Note: the PDK is modified. The flow below ran on ASAP7 with modified .lib files, in which the cells' delays, pin capacitances and power were randomly rescaled. The results are therefore not those of the original ASAP7. The other PDK files (.lef, .gds, wire RC) are unchanged.

--- src/rtl/jt900h_prefetch.sv ---
// Instruction prefetch queue for the JT900H: fetches 16-bit words into a
// 4-byte queue and presents the next two opcode bytes to the control unit.
module jt900h_prefetch #(
  parameter logic [23:0] RSTPC = 24'hFFFF00
) (
  input  logic        clk,
  input  logic        rst,
  input  logic        cen,
  input  logic        pc_ld,
  input  logic [23:0] pc_new,
  input  logic [1:0]  adv,
  output logic [15:0] md,
  output logic [2:0]  qcnt,
  output logic [23:0] pc,
  output logic        bus_rd,
  output logic [23:0] bus_addr,
  input  logic        bus_ack,
  input  logic [15:0] bus_din
);

  logic [3:0][7:0] q_q, q_d;
  logic [2:0]      qcnt_q, qcnt_d, base;
  logic [23:0]     pc_q, pc_d, fa_q, fa_d, addr_q, addr_d;
  logic            skip_q, skip_d, drop_q, drop_d, rd_q, rd_d;
  logic [1:0]      n;
  logic            ack;

  // NOTE: every combinational output gets a default first, so no path leaves
  // a variable unassigned and no latch is inferred.
  always_comb begin
    ack    = bus_ack & rd_q;
    n      = (adv == 2'd3) ? 2'd0 : adv;
    if ({1'b0, n} > qcnt_q) n = 2'd0;
    base   = qcnt_q - {1'b0, n};
    q_d    = q_q >> {n, 3'b000};
    qcnt_d = base;
    pc_d   = pc_q + {22'd0, n};
    fa_d   = fa_q;
    skip_d = skip_q;
    drop_d = drop_q;
    rd_d   = rd_q;
    addr_d = addr_q;
    if (pc_ld) begin
      q_d    = q_q;
      qcnt_d = 3'd0;
      pc_d   = pc_new;
      fa_d   = {pc_new[23:1], 1'b0};
      skip_d = pc_new[0];
      // An in-flight read cannot be cancelled on the bus; its data is
      // discarded when it returns, unless it returns right now.
      if (ack) begin
        rd_d   = 1'b0;
        drop_d = 1'b0;
      end else if (rd_q) begin
        drop_d = 1'b1;
      end
    end else begin
      if (ack) begin
        rd_d = 1'b0;
        if (drop_q) begin
          drop_d = 1'b0;
        end else begin
          fa_d = fa_q + 24'd2;
          if (skip_q) begin
            q_d[base[1:0]] = bus_din[15:8];
            qcnt_d         = base + 3'd1;
            skip_d         = 1'b0;
          end else begin
            q_d[base[1:0]]        = bus_din[7:0];
            q_d[base[1:0] + 2'd1] = bus_din[15:8];
            qcnt_d                = base + 3'd2;
          end
        end
      end
      // Room for a whole word after this cycle's pop and push.
      if (!rd_q && qcnt_d <= 3'd2) begin
        rd_d   = 1'b1;
        addr_d = fa_q;
      end
    end
  end

  // NOTE: the queue storage is reset too, because md must read zero out of
  // reset; it is only four bytes of flops, not a RAM.
  always_ff @(posedge clk, posedge rst) begin
    if (rst) begin
      q_q    <= '0;
      qcnt_q <= 3'd0;
      pc_q   <= RSTPC;
      fa_q   <= {RSTPC[23:1], 1'b0};
      skip_q <= RSTPC[0];
      drop_q <= 1'b0;
      rd_q   <= 1'b0;
      addr_q <= 24'd0;
    end else if (cen) begin
      q_q    <= q_d;
      qcnt_q <= qcnt_d;
      pc_q   <= pc_d;
      fa_q   <= fa_d;
      skip_q <= skip_d;
      drop_q <= drop_d;
      rd_q   <= rd_d;
      addr_q <= addr_d;
    end
  end

  assign md       = q_q[1:0];
  assign qcnt     = qcnt_q;
  assign pc       = pc_q;
  assign bus_rd   = rd_q;
  assign bus_addr = addr_q;

endmodule

--- config.mk ---
export PLATFORM = asap7
export DESIGN_NAME = jt900h_prefetch
export DESIGN_NICKNAME = d
export VERILOG_FILES = /design/src/rtl/jt900h_prefetch.sv
export SDC_FILE = /design/constraint.sdc
export NUM_CORES = 1
export LEC_CHECK = 0
export BUFFER_PORTS_ARGS = -buffer_cell BUFx4_ASAP7_75t_R
export CORE_MARGIN = 2
export CORE_UTILIZATION = 40
export CORNER = WC
export CTS_CLUSTER_DIAMETER = 30
export CTS_CLUSTER_SIZE = 20
export DETAILED_ROUTE_END_ITERATION = 8
export PLACE_DENSITY = 0.66
export REMOVE_ABC_BUFFERS = 1
export SYNTH_ARGS = -nofsm -noshare
export SYNTH_HDL_FRONTEND = slang
export SYNTH_SLANG_ARGS = --single-unit
export WC_NLDM_LIB_FILES = /design/modified/asap7sc7p5t_AO_RVT_SS_nldm_211120.lib /design/modified/asap7sc7p5t_INVBUF_RVT_SS_nldm_220122.lib /design/modified/asap7sc7p5t_OA_RVT_SS_nldm_211120.lib /design/modified/asap7sc7p5t_SIMPLE_RVT_SS_nldm_211120.lib /design/modified/asap7sc7p5t_SEQ_RVT_SS_nldm_220123.lib
--- constraint.sdc ---
# times in ps, capacitances in fF
create_clock -name clk -period 1124 [get_ports clk]
set_input_delay 281 -clock clk [delete_from_list [all_inputs] [get_ports clk]]
set_output_delay 281 -clock clk [all_outputs]
set_load 10 [all_outputs]
--- asap7_excerpts/config.mk ---
# From asap7/config.mk (excerpt)
# The design's config.mk overrides what is set with ?=.
export DONT_USE_CELLS          = *x1p*_ASAP7* *xp*_ASAP7*
export DONT_USE_CELLS          += SDF* ICG*
export MIN_ROUTING_LAYER       ?= M2
export MIN_CLK_ROUTING_LAYER   ?= M4
export MAX_ROUTING_LAYER       ?= M7
--- asap7_excerpts/tech.lef ---
# From asap7/lef/asap7_tech_1x_201209.lef (excerpt)
LAYER M1
  TYPE ROUTING ;
  DIRECTION VERTICAL ;
  PITCH 0.036 ;
  WIDTH 0.018 ;
END M1
LAYER M2
  TYPE ROUTING ;
  DIRECTION HORIZONTAL ;
  WIDTH 0.018 ;
  PITCH 0.045 0.036 ;
END M2
LAYER M3
  TYPE ROUTING ;
  DIRECTION VERTICAL ;
  PITCH 0.036 ;
  WIDTH 0.018 ;
END M3
LAYER M4
  TYPE ROUTING ;
  DIRECTION HORIZONTAL ;
  PITCH 0.048 ;
  WIDTH 0.024 ;
END M4
LAYER M5
  TYPE ROUTING ;
  DIRECTION VERTICAL ;
  PITCH 0.048 ;
  WIDTH 0.024 ;
END M5
LAYER M6
  TYPE ROUTING ;
  DIRECTION HORIZONTAL ;
  PITCH 0.064 ;
  WIDTH 0.032 ;
END M6
LAYER M7
  TYPE ROUTING ;
  DIRECTION VERTICAL ;
  PITCH 0.064 ;
  WIDTH 0.032 ;
  TYPE ROUTING ;
  DIRECTION VERTICAL ;
END M7
# From asap7/lef/asap7sc7p5t_28_R_1x_220121a.lef (excerpt)
SITE asap7sc7p5t
  CLASS CORE ;
  SIZE 0.054 BY 0.270 ;
END asap7sc7p5t
--- asap7_excerpts/setRC.tcl ---
# From asap7/setRC.tcl (excerpt)
# Resistance in kohm and capacitance in fF, per um of wire. Final timing uses extracted values instead.
set_layer_rc -layer M2 -resistance 4.62311E-02 -capacitance 1.84542E-01
set_layer_rc -layer M3 -resistance 3.63251E-02 -capacitance 1.53955E-01
set_layer_rc -layer M4 -resistance 2.03083E-02 -capacitance 1.89434E-01
set_layer_rc -layer M5 -resistance 1.93005E-02 -capacitance 1.71593E-01
set_layer_rc -layer M6 -resistance 1.18619E-02 -capacitance 1.76146E-01
set_layer_rc -layer M7 -resistance 1.25311E-02 -capacitance 1.47030E-01
set_wire_rc -signal -resistance 3.23151E-02 -capacitance 1.73323E-01
set_wire_rc -clock -resistance 5.13971E-02 -capacitance 1.44549E-01
--- asap7_excerpts/modified/cells.lib ---
/* modified .lib (not the original values) */
/* Excerpt of the modified library that the flow read. It holds, for a selection of cell families,
   the type with the most instances after synthesis (run 1). Some cells of the worst setup path
   after layout (run 1) are included. Delay tables are given for some arcs of that path, cut to the
   rows and columns near its slews and loads. Of an arc's conditions, only those that set its delay
   on the path are kept. Further tables are examples, with their first few index points only. Units
   and nominal conditions, the same in each file, are given once. Everything else is left out. */
/* /design/modified/asap7sc7p5t_AO_RVT_SS_nldm_211120.lib (modified) */
library (asap7sc7p5t_AO_RVT_SS_nldm_211120) {
  delay_model : table_lookup;
  capacitive_load_unit (1,ff);
  leakage_power_unit : "1pW";
  time_unit : "1ps";
  voltage_unit : "1V";
  nom_voltage : 0.63;
  lu_table_template (delay_template_7x7_x1) {
    variable_1 : input_net_transition;
    variable_2 : total_output_net_capacitance;
  }
  power_lut_template (power_template_7x7_x1) {
    variable_1 : input_transition_time;
    variable_2 : total_output_net_capacitance;
  }
  cell (AO211x2_ASAP7_75t_R) {
    area : 0.23328;
    pin (Y) {
      direction : output;
      function : "(A1 * A2) + (B) + (C)";
      max_capacitance : 92.16;
      timing () {
        related_pin : "A2";
        timing_sense : positive_unate;
        timing_type : combinational;
        cell_rise (delay_template_7x7_x1) {
          index_1 ("20, 40, 80");
          index_2 ("1.44, 2.88");
          values ( \
            "55.3538, 63.5419", \
            "62.2115, 70.431", \
            "74.6477, 82.9368" \
          );
        }
      }
    }
    pin (A1) {
      direction : input;
      capacitance : 1.03756;
      rise_capacitance : 1.02641;
      fall_capacitance : 1.03756;
    }
    pin (A2) {
      direction : input;
      capacitance : 0.976593;
      rise_capacitance : 0.971046;
      fall_capacitance : 0.976593;
    }
    pin (B) {
      direction : input;
      capacitance : 0.944642;
      rise_capacitance : 0.934201;
      fall_capacitance : 0.944642;
    }
    pin (C) {
      direction : input;
      capacitance : 0.993507;
      rise_capacitance : 0.993507;
      fall_capacitance : 0.990964;
    }
  }
  cell (AO21x1_ASAP7_75t_R) {
    area : 0.08748;
    leakage_power () {
      value : 2074.24;
    }
    pin (Y) {
      direction : output;
      function : "(A1 * A2) + (B)";
      max_capacitance : 46.08;
      internal_power () {
        related_pin : "B";
        when : "(!A1 * !A2)";
        rise_power (power_template_7x7_x1) {
          index_1 ("5, 10, 20");
          index_2 ("0.72, 1.44");
          values ( \
            "0.0602742, 0.0622515", \
            "0.0585283, 0.060582", \
            "0.0553182, 0.0571353" \
          );
        }
      }
    }
    pin (A1) {
      direction : input;
      capacitance : 0.632842;
      rise_capacitance : 0.632842;
      fall_capacitance : 0.623684;
    }
    pin (A2) {
      direction : input;
      capacitance : 0.64975;
      rise_capacitance : 0.649457;
      fall_capacitance : 0.64975;
    }
    pin (B) {
      direction : input;
      capacitance : 0.650843;
      rise_capacitance : 0.646169;
      fall_capacitance : 0.650843;
    }
  }
  cell (AO33x2_ASAP7_75t_R) {
    area : 0.1458;
    pin (Y) {
      direction : output;
      function : "(A1 * A2 * A3) + (B1 * B2 * B3)";
      max_capacitance : 92.16;
      timing () {
        related_pin : "B1";
        timing_sense : positive_unate;
        timing_type : combinational;
        when : "(A1 * A2 * !A3 * B2 * B3)";
        cell_rise (delay_template_7x7_x1) {
          index_1 ("40, 80, 160, 320");
          index_2 ("1.44, 2.88");
          values ( \
            "69.4939, 78.8923", \
            "84.2116, 93.7651", \
            "104.987, 114.96", \
            "132.682, 143.686" \
          );
        }
      }
    }
    pin (A1) {
      direction : input;
      capacitance : 0.562304;
      rise_capacitance : 0.559062;
      fall_capacitance : 0.562304;
    }
    pin (A2) {
      direction : input;
      capacitance : 0.485941;
      rise_capacitance : 0.485941;
      fall_capacitance : 0.482374;
    }
    pin (A3) {
      direction : input;
      capacitance : 0.527393;
      rise_capacitance : 0.527393;
      fall_capacitance : 0.522016;
    }
    pin (B1) {
      direction : input;
      capacitance : 0.602884;
      rise_capacitance : 0.602884;
      fall_capacitance : 0.602819;
    }
    pin (B2) {
      direction : input;
      capacitance : 0.531845;
      rise_capacitance : 0.531845;
      fall_capacitance : 0.52565;
    }
    pin (B3) {
      direction : input;
      capacitance : 0.557354;
      rise_capacitance : 0.557354;
      fall_capacitance : 0.55011;
    }
  }
  cell (AOI22x1_ASAP7_75t_R) {
    area : 0.1458;
    pin (Y) {
      direction : output;
      function : "(!A1 * !B1) + (!A1 * !B2) + (!A2 * !B1) + (!A2 * !B2)";
      max_capacitance : 46.08;
      timing () {
        related_pin : "A2";
        timing_sense : negative_unate;
        timing_type : combinational;
        when : "(A1 * !B1 * B2)";
        cell_fall (delay_template_7x7_x1) {
          index_1 ("160, 320");
          index_2 ("0.72, 1.44");
          values ( \
            "48.3198, 58.9788", \
            "64.2301, 78.6894" \
          );
        }
      }
    }
    pin (A1) {
      direction : input;
      capacitance : 1.21482;
      rise_capacitance : 1.21482;
      fall_capacitance : 1.19872;
    }
    pin (A2) {
      direction : input;
      capacitance : 1.38017;
      rise_capacitance : 1.38017;
      fall_capacitance : 1.37962;
    }
    pin (B1) {
      direction : input;
      capacitance : 1.10839;
      rise_capacitance : 1.10839;
      fall_capacitance : 1.10485;
    }
    pin (B2) {
      direction : input;
      capacitance : 1.27717;
      rise_capacitance : 1.26535;
      fall_capacitance : 1.27717;
    }
  }
}
/* /design/modified/asap7sc7p5t_INVBUF_RVT_SS_nldm_220122.lib (modified) */
library (asap7sc7p5t_INVBUF_RVT_SS_nldm_211120) {
  lu_table_template (delay_template_7x7_x1) {
    variable_1 : input_net_transition;
    variable_2 : total_output_net_capacitance;
  }
  power_lut_template (power_template_7x7_x1) {
    variable_1 : input_transition_time;
    variable_2 : total_output_net_capacitance;
  }
  cell (BUFx2_ASAP7_75t_R) {
    area : 0.0729;
    leakage_power () {
      value : 2621.4;
    }
    pin (Y) {
      direction : output;
      function : "A";
      max_capacitance : 92.16;
      internal_power () {
        related_pin : "A";
        rise_power (power_template_7x7_x1) {
          index_1 ("5, 10");
          index_2 ("1.44, 2.88, 5.76");
          values ( \
            "0.0876378, 0.0916294, 0.0947533", \
            "0.0864262, 0.0902842, 0.0934413" \
          );
        }
      }
    }
    pin (A) {
      direction : input;
      capacitance : 0.663515;
      rise_capacitance : 0.663515;
      fall_capacitance : 0.663351;
    }
  }
  cell (BUFx4_ASAP7_75t_R) {
    area : 0.10206;
    pin (Y) {
      direction : output;
      function : "A";
      max_capacitance : 184.32;
      timing () {
        related_pin : "A";
        timing_sense : positive_unate;
        timing_type : combinational;
        cell_fall (delay_template_7x7_x1) {
          index_1 ("5, 10");
          index_2 ("5.76, 11.52");
          values ( \
            "45.7593, 54.7844", \
            "47.368, 56.4324" \
          );
        }
      }
    }
    pin (A) {
      direction : input;
      capacitance : 0.669914;
      rise_capacitance : 0.669914;
      fall_capacitance : 0.668932;
    }
  }
  cell (INVx1_ASAP7_75t_R) {
    area : 0.04374;
    leakage_power () {
      value : 990.021;
    }
    pin (Y) {
      direction : output;
      function : "!A";
      max_capacitance : 46.08;
    }
    pin (A) {
      direction : input;
      capacitance : 0.509314;
      rise_capacitance : 0.509314;
      fall_capacitance : 0.508739;
    }
  }
  cell (INVx2_ASAP7_75t_R) {
    area : 0.05832;
    pin (Y) {
      direction : output;
      function : "!A";
      max_capacitance : 92.16;
      timing () {
        related_pin : "A";
        timing_sense : negative_unate;
        timing_type : combinational;
        cell_rise (delay_template_7x7_x1) {
          index_1 ("20, 40");
          index_2 ("5.76, 11.52, 23.04, 46.08");
          values ( \
            "26.9486, 44.2034, 78.8825, 148.17", \
            "33.9946, 51.2314, 85.9147, 155.057" \
          );
        }
      }
    }
    pin (A) {
      direction : input;
      capacitance : 0.976237;
      rise_capacitance : 0.976237;
      fall_capacitance : 0.974732;
    }
  }
}
/* /design/modified/asap7sc7p5t_OA_RVT_SS_nldm_211120.lib (modified) */
library (asap7sc7p5t_OA_RVT_SS_nldm_211120) {
  lu_table_template (delay_template_7x7_x1) {
    variable_1 : input_net_transition;
    variable_2 : total_output_net_capacitance;
  }
  cell (OA21x2_ASAP7_75t_R) {
    area : 0.10206;
    leakage_power () {
      value : 2445.77;
    }
    pin (Y) {
      direction : output;
      function : "(A1 * B) + (A2 * B)";
      max_capacitance : 92.16;
      timing () {
        related_pin : "A1";
        timing_sense : positive_unate;
        timing_type : combinational;
        cell_rise (delay_template_7x7_x1) {
          index_1 ("5, 10, 20");
          index_2 ("1.44, 2.88");
          values ( \
            "25.0638, 29.8796", \
            "26.3346, 31.157", \
            "29.2, 33.9995" \
          );
        }
      }
    }
    pin (A1) {
      direction : input;
      capacitance : 0.513005;
      rise_capacitance : 0.508331;
      fall_capacitance : 0.513005;
    }
    pin (A2) {
      direction : input;
      capacitance : 0.542924;
      rise_capacitance : 0.542924;
      fall_capacitance : 0.542145;
    }
    pin (B) {
      direction : input;
      capacitance : 0.531608;
      rise_capacitance : 0.531608;
      fall_capacitance : 0.525547;
    }
  }
}
/* /design/modified/asap7sc7p5t_SIMPLE_RVT_SS_nldm_211120.lib (modified) */
library (asap7sc7p5t_SIMPLE_RVT_SS_nldm_211120) {
  lu_table_template (delay_template_7x7_x1) {
    variable_1 : input_net_transition;
    variable_2 : total_output_net_capacitance;
  }
  cell (AND2x2_ASAP7_75t_R) {
    area : 0.08748;
    leakage_power () {
      value : 1919.69;
    }
    pin (Y) {
      direction : output;
      function : "(A * B)";
      max_capacitance : 92.16;
    }
    pin (A) {
      direction : input;
      capacitance : 0.451971;
      rise_capacitance : 0.451971;
      fall_capacitance : 0.441526;
    }
    pin (B) {
      direction : input;
      capacitance : 0.495292;
      rise_capacitance : 0.494787;
      fall_capacitance : 0.495292;
    }
  }
  cell (AND3x2_ASAP7_75t_R) {
    area : 0.10206;
    pin (Y) {
      direction : output;
      function : "(A * B * C)";
      max_capacitance : 92.16;
      timing () {
        related_pin : "C";
        timing_sense : positive_unate;
        timing_type : combinational;
        cell_rise (delay_template_7x7_x1) {
          index_1 ("80, 160");
          index_2 ("2.88, 5.76, 11.52");
          values ( \
            "78.9988, 93.199, 118.257", \
            "92.796, 107.326, 132.744" \
          );
        }
      }
    }
    pin (A) {
      direction : input;
      capacitance : 0.553549;
      rise_capacitance : 0.553375;
      fall_capacitance : 0.553549;
    }
    pin (B) {
      direction : input;
      capacitance : 0.514577;
      rise_capacitance : 0.514577;
      fall_capacitance : 0.504963;
    }
    pin (C) {
      direction : input;
      capacitance : 0.547644;
      rise_capacitance : 0.547644;
      fall_capacitance : 0.536951;
    }
  }
  cell (FAx1_ASAP7_75t_R) {
    area : 0.20412;
    leakage_power () {
      value : 4368.59;
    }
    pin (CON) {
      direction : output;
      function : "(!A * !B) + (!A * !CI) + (!B * !CI)";
      max_capacitance : 46.08;
      timing () {
        related_pin : "A";
        timing_sense : negative_unate;
        timing_type : combinational;
        cell_rise (delay_template_7x7_x1) {
          index_1 ("5, 10");
          index_2 ("0.72, 1.44, 2.88");
          values ( \
            "24.09, 31.7966, 47.0804", \
            "25.4972, 33.2274, 48.5478" \
          );
        }
      }
    }
    pin (SN) {
      direction : output;
      function : "(A * B * !CI) + (A * !B * CI) + (!A * B * CI) + (!A * !B * !CI)";
      max_capacitance : 46.08;
    }
    pin (A) {
      direction : input;
      capacitance : 1.46284;
      rise_capacitance : 1.46284;
      fall_capacitance : 1.45996;
    }
    pin (B) {
      direction : input;
      capacitance : 1.6006;
      rise_capacitance : 1.59971;
      fall_capacitance : 1.6006;
    }
    pin (CI) {
      direction : input;
      capacitance : 1.21461;
      rise_capacitance : 1.2106;
      fall_capacitance : 1.21461;
    }
  }
  cell (NAND2x1_ASAP7_75t_R) {
    area : 0.08748;
    leakage_power () {
      value : 887.313;
    }
    pin (Y) {
      direction : output;
      function : "(!A) + (!B)";
      max_capacitance : 46.08;
      timing () {
        related_pin : "A";
        timing_sense : negative_unate;
        timing_type : combinational;
        cell_rise (delay_template_7x7_x1) {
          index_1 ("5, 10, 20");
          index_2 ("0.72, 1.44, 2.88");
          values ( \
            "14.0395, 18.4912, 27.2071", \
            "15.5816, 20.0715, 28.8236", \
            "18.8996, 23.3623, 32.1147" \
          );
        }
      }
    }
    pin (A) {
      direction : input;
      capacitance : 0.971144;
      rise_capacitance : 0.971144;
      fall_capacitance : 0.937041;
    }
    pin (B) {
      direction : input;
      capacitance : 0.970666;
      rise_capacitance : 0.97057;
      fall_capacitance : 0.970666;
    }
  }
  cell (NOR2x1_ASAP7_75t_R) {
    area : 0.08748;
    leakage_power () {
      value : 2461.6;
    }
    pin (Y) {
      direction : output;
      function : "(!A * !B)";
      max_capacitance : 46.08;
      timing () {
        related_pin : "A";
        timing_sense : negative_unate;
        timing_type : combinational;
        cell_rise (delay_template_7x7_x1) {
          index_1 ("5, 10, 20");
          index_2 ("0.72, 1.44, 2.88");
          values ( \
            "15.3392, 20.4543, 30.5729", \
            "17.1345, 22.2875, 32.4477", \
            "20.2424, 25.434, 35.6559" \
          );
        }
      }
    }
    pin (A) {
      direction : input;
      capacitance : 0.968411;
      rise_capacitance : 0.940485;
      fall_capacitance : 0.968411;
    }
    pin (B) {
      direction : input;
      capacitance : 0.984324;
      rise_capacitance : 0.984324;
      fall_capacitance : 0.982549;
    }
  }
  cell (OR3x1_ASAP7_75t_R) {
    area : 0.08748;
    leakage_power () {
      value : 1345.95;
    }
    pin (Y) {
      direction : output;
      function : "(A) + (B) + (C)";
      max_capacitance : 46.08;
      timing () {
        related_pin : "B";
        timing_sense : positive_unate;
        timing_type : combinational;
        cell_rise (delay_template_7x7_x1) {
          index_1 ("20, 40, 80");
          index_2 ("5.76, 11.52, 23.04");
          values ( \
            "40.0831, 65.5477, 116.336", \
            "44.2099, 69.6617, 120.449", \
            "49.784, 75.2755, 126.06" \
          );
        }
      }
    }
    pin (A) {
      direction : input;
      capacitance : 0.637048;
      rise_capacitance : 0.637048;
      fall_capacitance : 0.636189;
    }
    pin (B) {
      direction : input;
      capacitance : 0.592647;
      rise_capacitance : 0.584998;
      fall_capacitance : 0.592647;
    }
    pin (C) {
      direction : input;
      capacitance : 0.593252;
      rise_capacitance : 0.582888;
      fall_capacitance : 0.593252;
    }
  }
  cell (TIEHIx1_ASAP7_75t_R) {
    area : 0.04374;
    leakage_power () {
      value : 1.45579;
    }
    pin (H) {
      direction : output;
      function : "1";
    }
  }
  cell (XNOR2x2_ASAP7_75t_R) {
    area : 0.16038;
    leakage_power () {
      value : 4132.75;
    }
    pin (Y) {
      direction : output;
      function : "(A * B) + (!A * !B)";
      max_capacitance : 92.16;
      timing () {
        related_pin : "A";
        timing_sense : positive_unate;
        timing_type : combinational;
        when : "B";
        cell_rise (delay_template_7x7_x1) {
          index_1 ("5, 10, 20");
          index_2 ("1.44, 2.88, 5.76");
          values ( \
            "32.5482, 38.5549, 48.9336", \
            "33.8989, 39.9078, 50.2875", \
            "36.5612, 42.5591, 52.942" \
          );
        }
      }
    }
    pin (A) {
      direction : input;
      capacitance : 0.929257;
      rise_capacitance : 0.928418;
      fall_capacitance : 0.929257;
    }
    pin (B) {
      direction : input;
      capacitance : 0.884555;
      rise_capacitance : 0.884555;
      fall_capacitance : 0.796857;
    }
  }
}
/* /design/modified/asap7sc7p5t_SEQ_RVT_SS_nldm_220123.lib (modified) */
library (asap7sc7p5t_SEQ_RVT_SS_nldm_220123) {
  lu_table_template (delay_template_7x7) {
    variable_1 : input_net_transition;
    variable_2 : total_output_net_capacitance;
  }
  power_lut_template (passive_power_template_7x1) {
    variable_1 : input_transition_time;
  }
  cell (DFFASRHQNx1_ASAP7_75t_R) {
    area : 0.37908;
    leakage_power () {
      value : 6046.63;
    }
    pin (QN) {
      direction : output;
      function : "IQN";
      max_capacitance : 46.08;
      timing () {
        related_pin : "CLK";
        timing_sense : non_unate;
        timing_type : rising_edge;
        cell_rise (delay_template_7x7) {
          index_1 ("5, 10");
          index_2 ("0.72, 1.44");
          values ( \
            "67.87, 75.1877", \
            "69.5278, 76.8587" \
          );
        }
      }
    }
    pin (CLK) {
      direction : input;
      capacitance : 0.390584;
      rise_capacitance : 0.390584;
      fall_capacitance : 0.390056;
      internal_power () {
        when : "(!D * !RESETN * !SETN * !QN)";
        rise_power (passive_power_template_7x1) {
          index_1 ("5, 10");
          values ( \
            "0.169814, 0.168557" \
          );
        }
      }
    }
    pin (D) {
      direction : input;
      capacitance : 0.47503;
      rise_capacitance : 0.47503;
      fall_capacitance : 0.469524;
    }
    pin (RESETN) {
      direction : input;
      capacitance : 0.633622;
      rise_capacitance : 0.633622;
      fall_capacitance : 0.630959;
    }
    pin (SETN) {
      direction : input;
      capacitance : 0.923769;
      rise_capacitance : 0.923769;
      fall_capacitance : 0.92331;
    }
    ff (IQN,IQNN) {
      clear : "!SETN";
      clocked_on : "CLK";
      next_state : "!D";
      preset : "!RESETN";
    }
  }
}
# results with the modified .lib
The excerpt's cells in the synthesized netlist (run 1):

Instances and area
* INVx1: number 121, area of all instances 5.293 µm²
* AO21x1: number 111, area of all instances 9.710 µm²
* DFFASRHQNx1: number 108, area of all instances 40.941 µm²
* BUFx2: number 74, area of all instances 5.395 µm²
* OA21x2: number 51, area of all instances 5.205 µm²
* AND2x2: number 49, area of all instances 4.287 µm²
* OR3x1: number 45, area of all instances 3.937 µm²
* AOI22x1: number 38, area of all instances 5.540 µm²
* NAND2x1: number 24, area of all instances 2.100 µm²
* NOR2x1: number 15, area of all instances 1.312 µm²
* INVx2: number 5, area of all instances 0.292 µm²
* XNOR2x2: number 4, area of all instances 0.642 µm²
* AND3x2: number 2, area of all instances 0.204 µm²
* AO211x2: number 1, area of all instances 0.233 µm²
* FAx1: number 1, area of all instances 0.204 µm²
* AO33x2: number 1, area of all instances 0.146 µm²
* TIEHIx1: number 1, area of all instances 0.044 µm²
* types not in the excerpt (28): number 323, area of all instances 42.836 µm²
* total: number 974, area of all instances 128.319 µm²

Slew, load and delay along the final worst setup path (run 1):

With extracted wires. A load is pins plus wire; the timer also models wire resistance, so a delay can differ from the table's value at that load.

* path kind: input -> register
* arrival at the input port: 281.0 ps

Arc by arc
* BUFx4: timing arc A -> Y, transitions fall -> fall, wire delay to the input 0.1 ps, slew at the input 0.2 ps, load capacitance 9.39 fF, arc delay 49.0 ps, output arrival 330.0 ps
* INVx2: timing arc A -> Y, transitions fall -> rise, wire delay to the input 2.2 ps, slew at the input 39.8 ps, load capacitance 14.12 fF, arc delay 57.9 ps, output arrival 390.1 ps
* AND3x2: timing arc C -> Y, transitions rise -> rise, wire delay to the input 0.5 ps, slew at the input 103.5 ps, load capacitance 4.43 fF, arc delay 90.6 ps, output arrival 481.2 ps
* OR3x1: timing arc B -> Y, transitions rise -> rise, wire delay to the input 0.2 ps, slew at the input 60.8 ps, load capacitance 14.71 fF, arc delay 84.2 ps, output arrival 565.7 ps
* AO33x2: timing arc B1 -> Y, transitions rise -> rise, wire delay to the input 1.0 ps, slew at the input 157.2 ps, load capacitance 2.41 fF, arc delay 110.9 ps, output arrival 677.5 ps
* AO211x2: timing arc A2 -> Y, transitions rise -> rise, wire delay to the input 0.2 ps, slew at the input 47.2 ps, load capacitance 0.81 fF, arc delay 60.8 ps, output arrival 738.6 ps
* BUFx3: timing arc A -> Y, transitions rise -> rise, wire delay to the input 0.1 ps, slew at the input 26.6 ps, load capacitance 38.08 fF, arc delay 99.7 ps, output arrival 838.3 ps
* AOI22x1: timing arc A2 -> Y, transitions rise -> fall, wire delay to the input 21.3 ps, slew at the input 215.6 ps, load capacitance 0.57 fF, arc delay 51.3 ps, output arrival 910.8 ps

* data arrival time: 910.9 ps
* required time: 1215.8 ps
* path slack: 304.9 ps

# results with the modified .lib
==> out/metrics.yaml, run 1 <==
timing:
  relSlewSlack_pct: 20.8
  fmax_mhz: 1220
  hold_violations: 0
  slew_violations: 0
  timing.final.crit_share_pct: 72.9
  setup_tns_ps: 0
  rsz0062_at_grt: "no"
  worst_pin_slew_ps: 253
  finalSetupViolations: 0
  period_needed_ps: 819
  finClkSkew_ps: 10.8
setup_path:
  cp.arrival_ps: 911
  endpoint_kind: "register"
  cp-start-kind: "input pin"
  reg2reg_from: "qcnt[1]$_DFFE_PP0P_"
  required_ps: 1216
  path_class: "input pin to register"
  crit_start: "adv[1]"
  crit_fanout: 24
final_layout:
  layout-drive-gt1-share_pct: 29.3
  fin_area_um2: 145
  layout.nets: 1181
  fillers: 1622
  area_growth_pct: 12.8
  insertedDiodeCount: 0
clock_network:
  clock_tree.root_cell: "BUFx4"
  post-cts-setup-buffers: 0
  clockBufferDepth: 2
  insertion_delay_ps: 111
  clk_pin_slew_ps: 53
  numCtsBuffers: 9
  postCtsResizedCells: 0
  cts_tree: "built"
  cts_sinks: 108
  cts_hold_buf: 0
  htree_levels: 3
synth:
  ys_top_cells_by_count: "INVx1 (121), AO21x1 (111), DFFASRHQNx1 (108)"
  ys_seq_elements: 108
  syn_inst: 974
  ys_warn_count: 1
  avgSynthCellArea_um2: 0.132
  synth_top_area_cell: "DFFASRHQNx1"
  synthArstFlopShare_pct: 100
  synth.top_cell.area_share_pct: 31.9
  ys_types: 45
  synth.most_common_cell: "INVx1"
  synth_flop_cell: "DFFASRHQNx1"
  synthTopCellsByArea: "DFFASRHQNx1 (32%), AO21x1 (7.6%), AO31x2 (4.7%), AOI22x1 (4.3%), BUFx2 (4.2%)"
  netlist_area_um2: 128
  ys_seq_area_share_pct: 31.9
placement:
  dpl-instance-area_um2: 142
  dp_hpwl_um: 2490
  place.port_buffers: 113
  gp_congestion: 0.572
status:
  run_status: "complete, no violations"
floorplan:
  fp-row-count: 65
  die_h_um: 21.9
  die_area_um2: 480
  core_um2: 313
  die_w_um: 21.9
  ios: 115
  start_util_pct: 41.0
drt:
  wl_per_cell_um: 2.67
  vias_per_cell: 8.18
  drcViolationCount: 0
  drtPass1Iterations: 6
  drtIter0Drc: 206
  vias: 10371
  antenna_left: 0
  drt_wl_total_um: 3380
worst_hold_path:
  hp-class: "register to register"
  min_from: "pc[23]$_DFFE_PP1P_"
power:
  p_leak_uw: 1.84
  power_density_mw_per_mm2: 2350
  ir_drop_mv: 0.899
global_route:
  grt_pass1_vias: 9033
  overflow: 0
  grt.total_usage_pct: 8.24
  grt_pass1_wl_um: 5110
  grt_max_degree: 49
flow_run:
  drv_cap: 0
registers in the layout (all words and copies together), names as in the netlist:
signal and cells:
pc 24, bus_addr 23, fa_q 23, md 16, q_q 16, qcnt 3
bus_rd 1, drop_q 1, skip_q 1
kinds of logic (layout without fill, tap and decap cells):
logic type	count (synthesis)	in the layout	synth area share, %
fa+ha+maj	1	1	0.159
flops	108	108	31.9
buf+inv	215	272	10.3
other cells	2	109	0.0682
compound gates	391	391	38.6
xor+xnor	5	5	0.625
simple gates	252	252	18.4
metal layers:
metal	vias up	global-route usage (%)	wire length (µm)
M7	-	0	0
M6	0	0	0
M5	2	1.67	74
M4	71	2.63	369
M3	698	16.4	1650
M2	5815	19.3	1280
M1	3785	-	-
layout make-up:
type	instances	area, µm²	share of cell area [%]
clock buffer	10	1.01	0.695
clock inverter	6	1.55	1.07
inverter	126	5.66	3.91
multi-input combinational	649	74.1	51.2
sequential	108	40.9	28.3
tap	130	3.79	2.62
tie	109	4.77	3.29
timing repair buffer	130	12.9	8.89
worst max-delay path, cell delays in order:
cell     delay (ps)
BUFx4            49
INVx2            58
AND3x2           91
OR3x1            84
AO33x2          111
AO211x2          61
BUFx3           100
AOI22x1          51
stage by stage:
step	cells	power [µW]	util [%]	worst slack [ps]	hold WS, ps
detailed placement	1252	297	45.5	213	73.6
global placement	1252	296	45.5	219	71.2
global route	1268	353	46.3	303	75.3
floorplan	992	256	-	75.6	68.6
CTS	1268	341	46.3	327	72.9
finish	1268	340	46.3	305	72.2
final timing paths:
check / to / cells past startpoint / slack, ps
worst min-delay path: pc[23]$_DFFE_PP1P_ / 1 / 72
min in group asynchronous: md[4]$_DFFE_PP0P_ / 2 / 217
max in group asynchronous: fa_q[18]$_DFFE_PP1P_ / 3 / 669
worst max register to register: pc[12]$_DFFE_PP1P_ / 10 / 360
worst min register to register: pc[23]$_DFFE_PP1P_ / 1 / 72
worst max-delay path: bus_addr[7]$_DFFE_PP0P_ / 8 / 305
layout by cell type, fill, tap and decap left out, types with 14 or more instances in the layout:
cell type,Yosys,layout
DFFASRHQNx1,108,108
TIEHIx1,1,108
OR4x1,18,18
AOI22x1,38,38
OR3x1,45,45
OA22x2,16,16
AO21x1,111,110
AOI21x1,14,14
AO221x1,22,22
AO22x1,36,36
AO31x2,26,26
AO32x1,26,26
AND3x1,48,48
BUFx4,0,122
AND4x1,28,28
AND2x2,49,49
NAND2x1,24,24
OA21x2,51,51
NOR2x1,15,15
INVx1,121,118
power breakdown:
| group | switching, µW | internal (µW) |
|---|---|---|
| clock network | 32.9 | 10.8 |
| logic | 122 | 58.6 |
| registers | 26.7 | 86.6 |
| total | 182 | 156 |
Power figures use the tool's default switching activity.
==> inputs of run 2 (changes only) <==
--- a/config.mk
+++ b/config.mk
@@ -12,7 +12,7 @@
 export CTS_CLUSTER_DIAMETER = 30
 export CTS_CLUSTER_SIZE = 20
 export DETAILED_ROUTE_END_ITERATION = 8
-export PLACE_DENSITY = 0.66
+export PLACE_DENSITY = 0.68
 export REMOVE_ABC_BUFFERS = 1
 export SYNTH_ARGS = -nofsm -noshare
 export SYNTH_HDL_FRONTEND = slang
==> constraint.sdc (replaced) <==
# times in ps, capacitances in fF
create_clock -name clk -period 660 [get_ports clk]
set_input_delay 165 -clock clk [delete_from_list [all_inputs] [get_ports clk]]
set_output_delay 165 -clock clk [all_outputs]
set_load 10 [all_outputs]
# results with the modified .lib
==> run 2 against run 1 <==
Against the previous run: largest power group unchanged; non-clock buffer count increased by 42; clock skew decreased by 0.91 ps; flip-flop and latch count unchanged.
==> out/metrics.yaml, run 2 (same netlist as run 1, synthesis figures left out) <==
drt:
  vias: 10631  # was 10371
  wl_per_cell_um: 2.61  # was 2.67 µm
  antenna_left: 0  # unchanged
  drcViolationCount: 0  # unchanged
  drt_wl_total_um: 3420  # was 3380 µm
  dr_wl_m4_um: 389  # was 369 µm
  drtIter0Drc: 281  # was 206
  wl_m3_um: 1640  # was 1650 µm
  drtPass1Iterations: 4  # was 6
  vias_per_cell: 8.12  # was 8.18
  m2Wirelength_um: 1310  # was 1280 µm
final_layout:
  layout.nets: 1223  # was 1181
  layout_common_cells: "BUFx4 (122), INVx1 (118), AO21x1 (110)"  # unchanged
  insertedDiodeCount: 0  # unchanged
  layout-drive-gt1-share_pct: 31.9  # was 29.3%
  layout_commonest_cell: "BUFx4"  # unchanged
  largest_reg_flops: 24  # unchanged
  area_growth_pct: 15.4  # was 12.8%
  instances_no_fill: 1310  # was 1268
setup_path:
  endpoint_kind: "register"  # unchanged
  r2r_slack_ps: 42  # was 360 ps
  crit_fanout: 10  # was 24
  crit_family: "simple AND/OR/NAND/NOR gates"  # was compound AO/OA/AOI/OAI gates
  worstPathCellList: "NAND2x1 > AND3x1 > INVx1 > FAx1 > INVx1 > OR4x1 > OR5x1 > OR4x1 > AND2x2 > AO221x1"  # was BUFx4 > INVx2 > AND3x2 > OR3x1 > AO33x2 > AO211x2 > BUFx3 > AOI22x1
  path_class: "register to register"  # was input pin to register
  r2r_end: "pc[18]$_DFFE_PP1P_"  # was pc[12]$_DFFE_PP1P_
  crit_start: "qcnt[1]$_DFFE_PP0P_"  # was adv[1]
  cp-start-kind: "register"  # was input pin
  reg2reg_from: "qcnt[1]$_DFFE_PP0P_"  # unchanged
  cp.arrival_ps: 731  # was 911 ps
  reg2regPathDepth: 10  # unchanged
  cpMaxStageDelayCell: "DFFASRHQNx1"  # was AO33x2
  cp_slowest_stage_delay_ps: 121  # was 111 ps
  critPathBufInv: 2  # was 3
  required_ps: 773  # was 1216 ps
  crit_cells: 10  # was 8
timing:
  finalSetupViolations: 0  # unchanged
  setup_ws_ps: 41.9  # was 305 ps
  finClkSkew_ps: 9.89  # was 10.8 ps
  fmax_mhz: 1620
  period_needed_ps: 618
  timing.final.crit_share_pct: 93.6
  hold_violations: 0  # unchanged
  slew_violations: 0  # unchanged
  relSlewSlack_pct: 34.1  # was 20.8%
  rsz0062_at_grt: "no"  # unchanged
  worst_pin_slew_ps: 211  # was 253 ps
clock_network:
  cts_hold_buf: 0  # unchanged
  clockBufferDepth: 2  # unchanged
  postCtsResizedCells: 0  # unchanged
  htree_levels: 3  # unchanged
  cts_sinks: 108  # unchanged
  numCtsBuffers: 9  # unchanged
  post-cts-setup-buffers: 0  # unchanged
  cts_tree: "built"  # unchanged
  clock_tree.root_cell: "BUFx4"  # unchanged
  insertion_delay_ps: 111  # about the same
  clk_pin_slew_ps: 52  # was 53 ps
placement:
  dpl_worst_slack_ps: -21.6  # was 213 ps
  place.port_buffers: 113  # unchanged
  dp_hpwl_um: 2600  # was 2490 µm
  dp.cells: 1294  # was 1252
  gp_congestion: 0.585  # was 0.572
global_route:
  overflow: 0  # unchanged
  grt_max_degree: 42  # was 49
  grt_pass1_wl_um: 5170  # was 5110 µm
  grt_pass1_vias: 9172  # was 9033
  grt.total_usage_pct: 8.31  # was 8.24%
power:
  power_density_mw_per_mm2: 3910  # was 2350 mW/mm²
  p_seq_share_pct: 33.1  # was 33.4%
  p_leak_uw: 1.95  # was 1.84 µW
  ir_drop_mv: 1.23  # was 0.899 mV
  internal-power_uw: 268  # was 156 µW
  switching_share_pct: 53.4  # was 53.6%
  netSwitchingPower_uw: 309  # was 182 µW
  p_clk_share_pct: 12.7  # was 12.9%
  power_frac_comb_pct: 54.2  # was 53.7%
flow_run:
  drv_cap: 0  # unchanged
floorplan:
  ios: 115  # unchanged
  die_w_um: 21.9  # unchanged
  start_util_pct: 41.0  # unchanged
  die_area_um2: 480  # unchanged
  die_h_um: 21.9  # unchanged
  fp-row-count: 65  # unchanged
  core_um2: 313  # unchanged
worst_hold_path:
  hp-class: "register to register"  # unchanged
  hold_end: "pc[23]$_DFFE_PP1P_"  # unchanged
  hold_path_depth: 1  # unchanged
  min_from: "pc[23]$_DFFE_PP1P_"  # unchanged
status:
  run_status: "complete, no violations"  # unchanged
==> run 2: cell types whose count changed in the layout (fill, tap and decap cells not counted), sizes merged <==
| cell | delta |
|---|---|
| BUF | +43 |
| CKINVDC | -2 |
| INV | +1 |
==> run 2: per-stage QoR <==
step / hold WS [ps] / total power, µW / cell area (µm²) / TNS [ps] / utilization [%]
after CTS: 73.7 / 581 / 148 / 0 / 47.4
after detailed placement: 74.3 / 508 / 146 / -209 / 46.7
after floorplan: 68.6 / 434 / 125 / -25842 / -
after global placement: 71.1 / 505 / 146 / -59.8 / 46.7
after global routing: 75.5 / 601 / 148 / 0 / 47.4
final: 74.0 / 579 / 148 / 0 / 47.4
==> run 2: final cells by class <==
class,count,area (µm²)
clock buffer,11,1.15
clock inverter,5,0.977
fill,1617,165
inverter,126,5.66
multi-input combinational,649,74.1
sequential,108,40.9
tap,130,3.79
tie,109,4.77
timing repair buffer,172,16.7
==> run 2: worst max path at each step <==
stage | end | slack, ps
floorplan | pc[18]$_DFFE_PP1P_ | -316
global placement | pc[18]$_DFFE_PP1P_ | -16
detailed placement | pc[18]$_DFFE_PP1P_ | -22
CTS | pc[18]$_DFFE_PP1P_ | 40
global route | pc[15]$_DFFE_PP1P_ | 20
finish | pc[18]$_DFFE_PP1P_ | 42
==> run 2: power groups by stage <==
stage / clock network (µW) / registers [µW] / logic (µW)
floorplan: 0 / 188 / 246
global placement: 0 / 194 / 311
detailed placement: 0 / 194 / 314
CTS: 75.0 / 191 / 314
global route: 79.6 / 195 / 327
finish: 73.7 / 192 / 314
==> run 2: layer usage <==
metal | vias to the layer above | global-route usage, % | share of wire (%)
M2 | 5955 | 19.9 | 38
M3 | 736 | 16.2 | 48
M1 | 3869 | - | -
M6 | 0 | 0 | 0
M4 | 71 | 2.71 | 11
M5 | 0 | 1.63 | 2.2
M7 | - | 0 | 0
==> run 2: worst reg2reg max path: stages (launching register included) <==
cell         delay [ps]
DFFASRHQNx1         121
NAND2x1              43
AND3x1               65
INVx1                28
FAx1                 38
INVx1                27
OR4x1                78
OR5x1                64
OR4x1                52
AND2x2               47
AO221x1              59
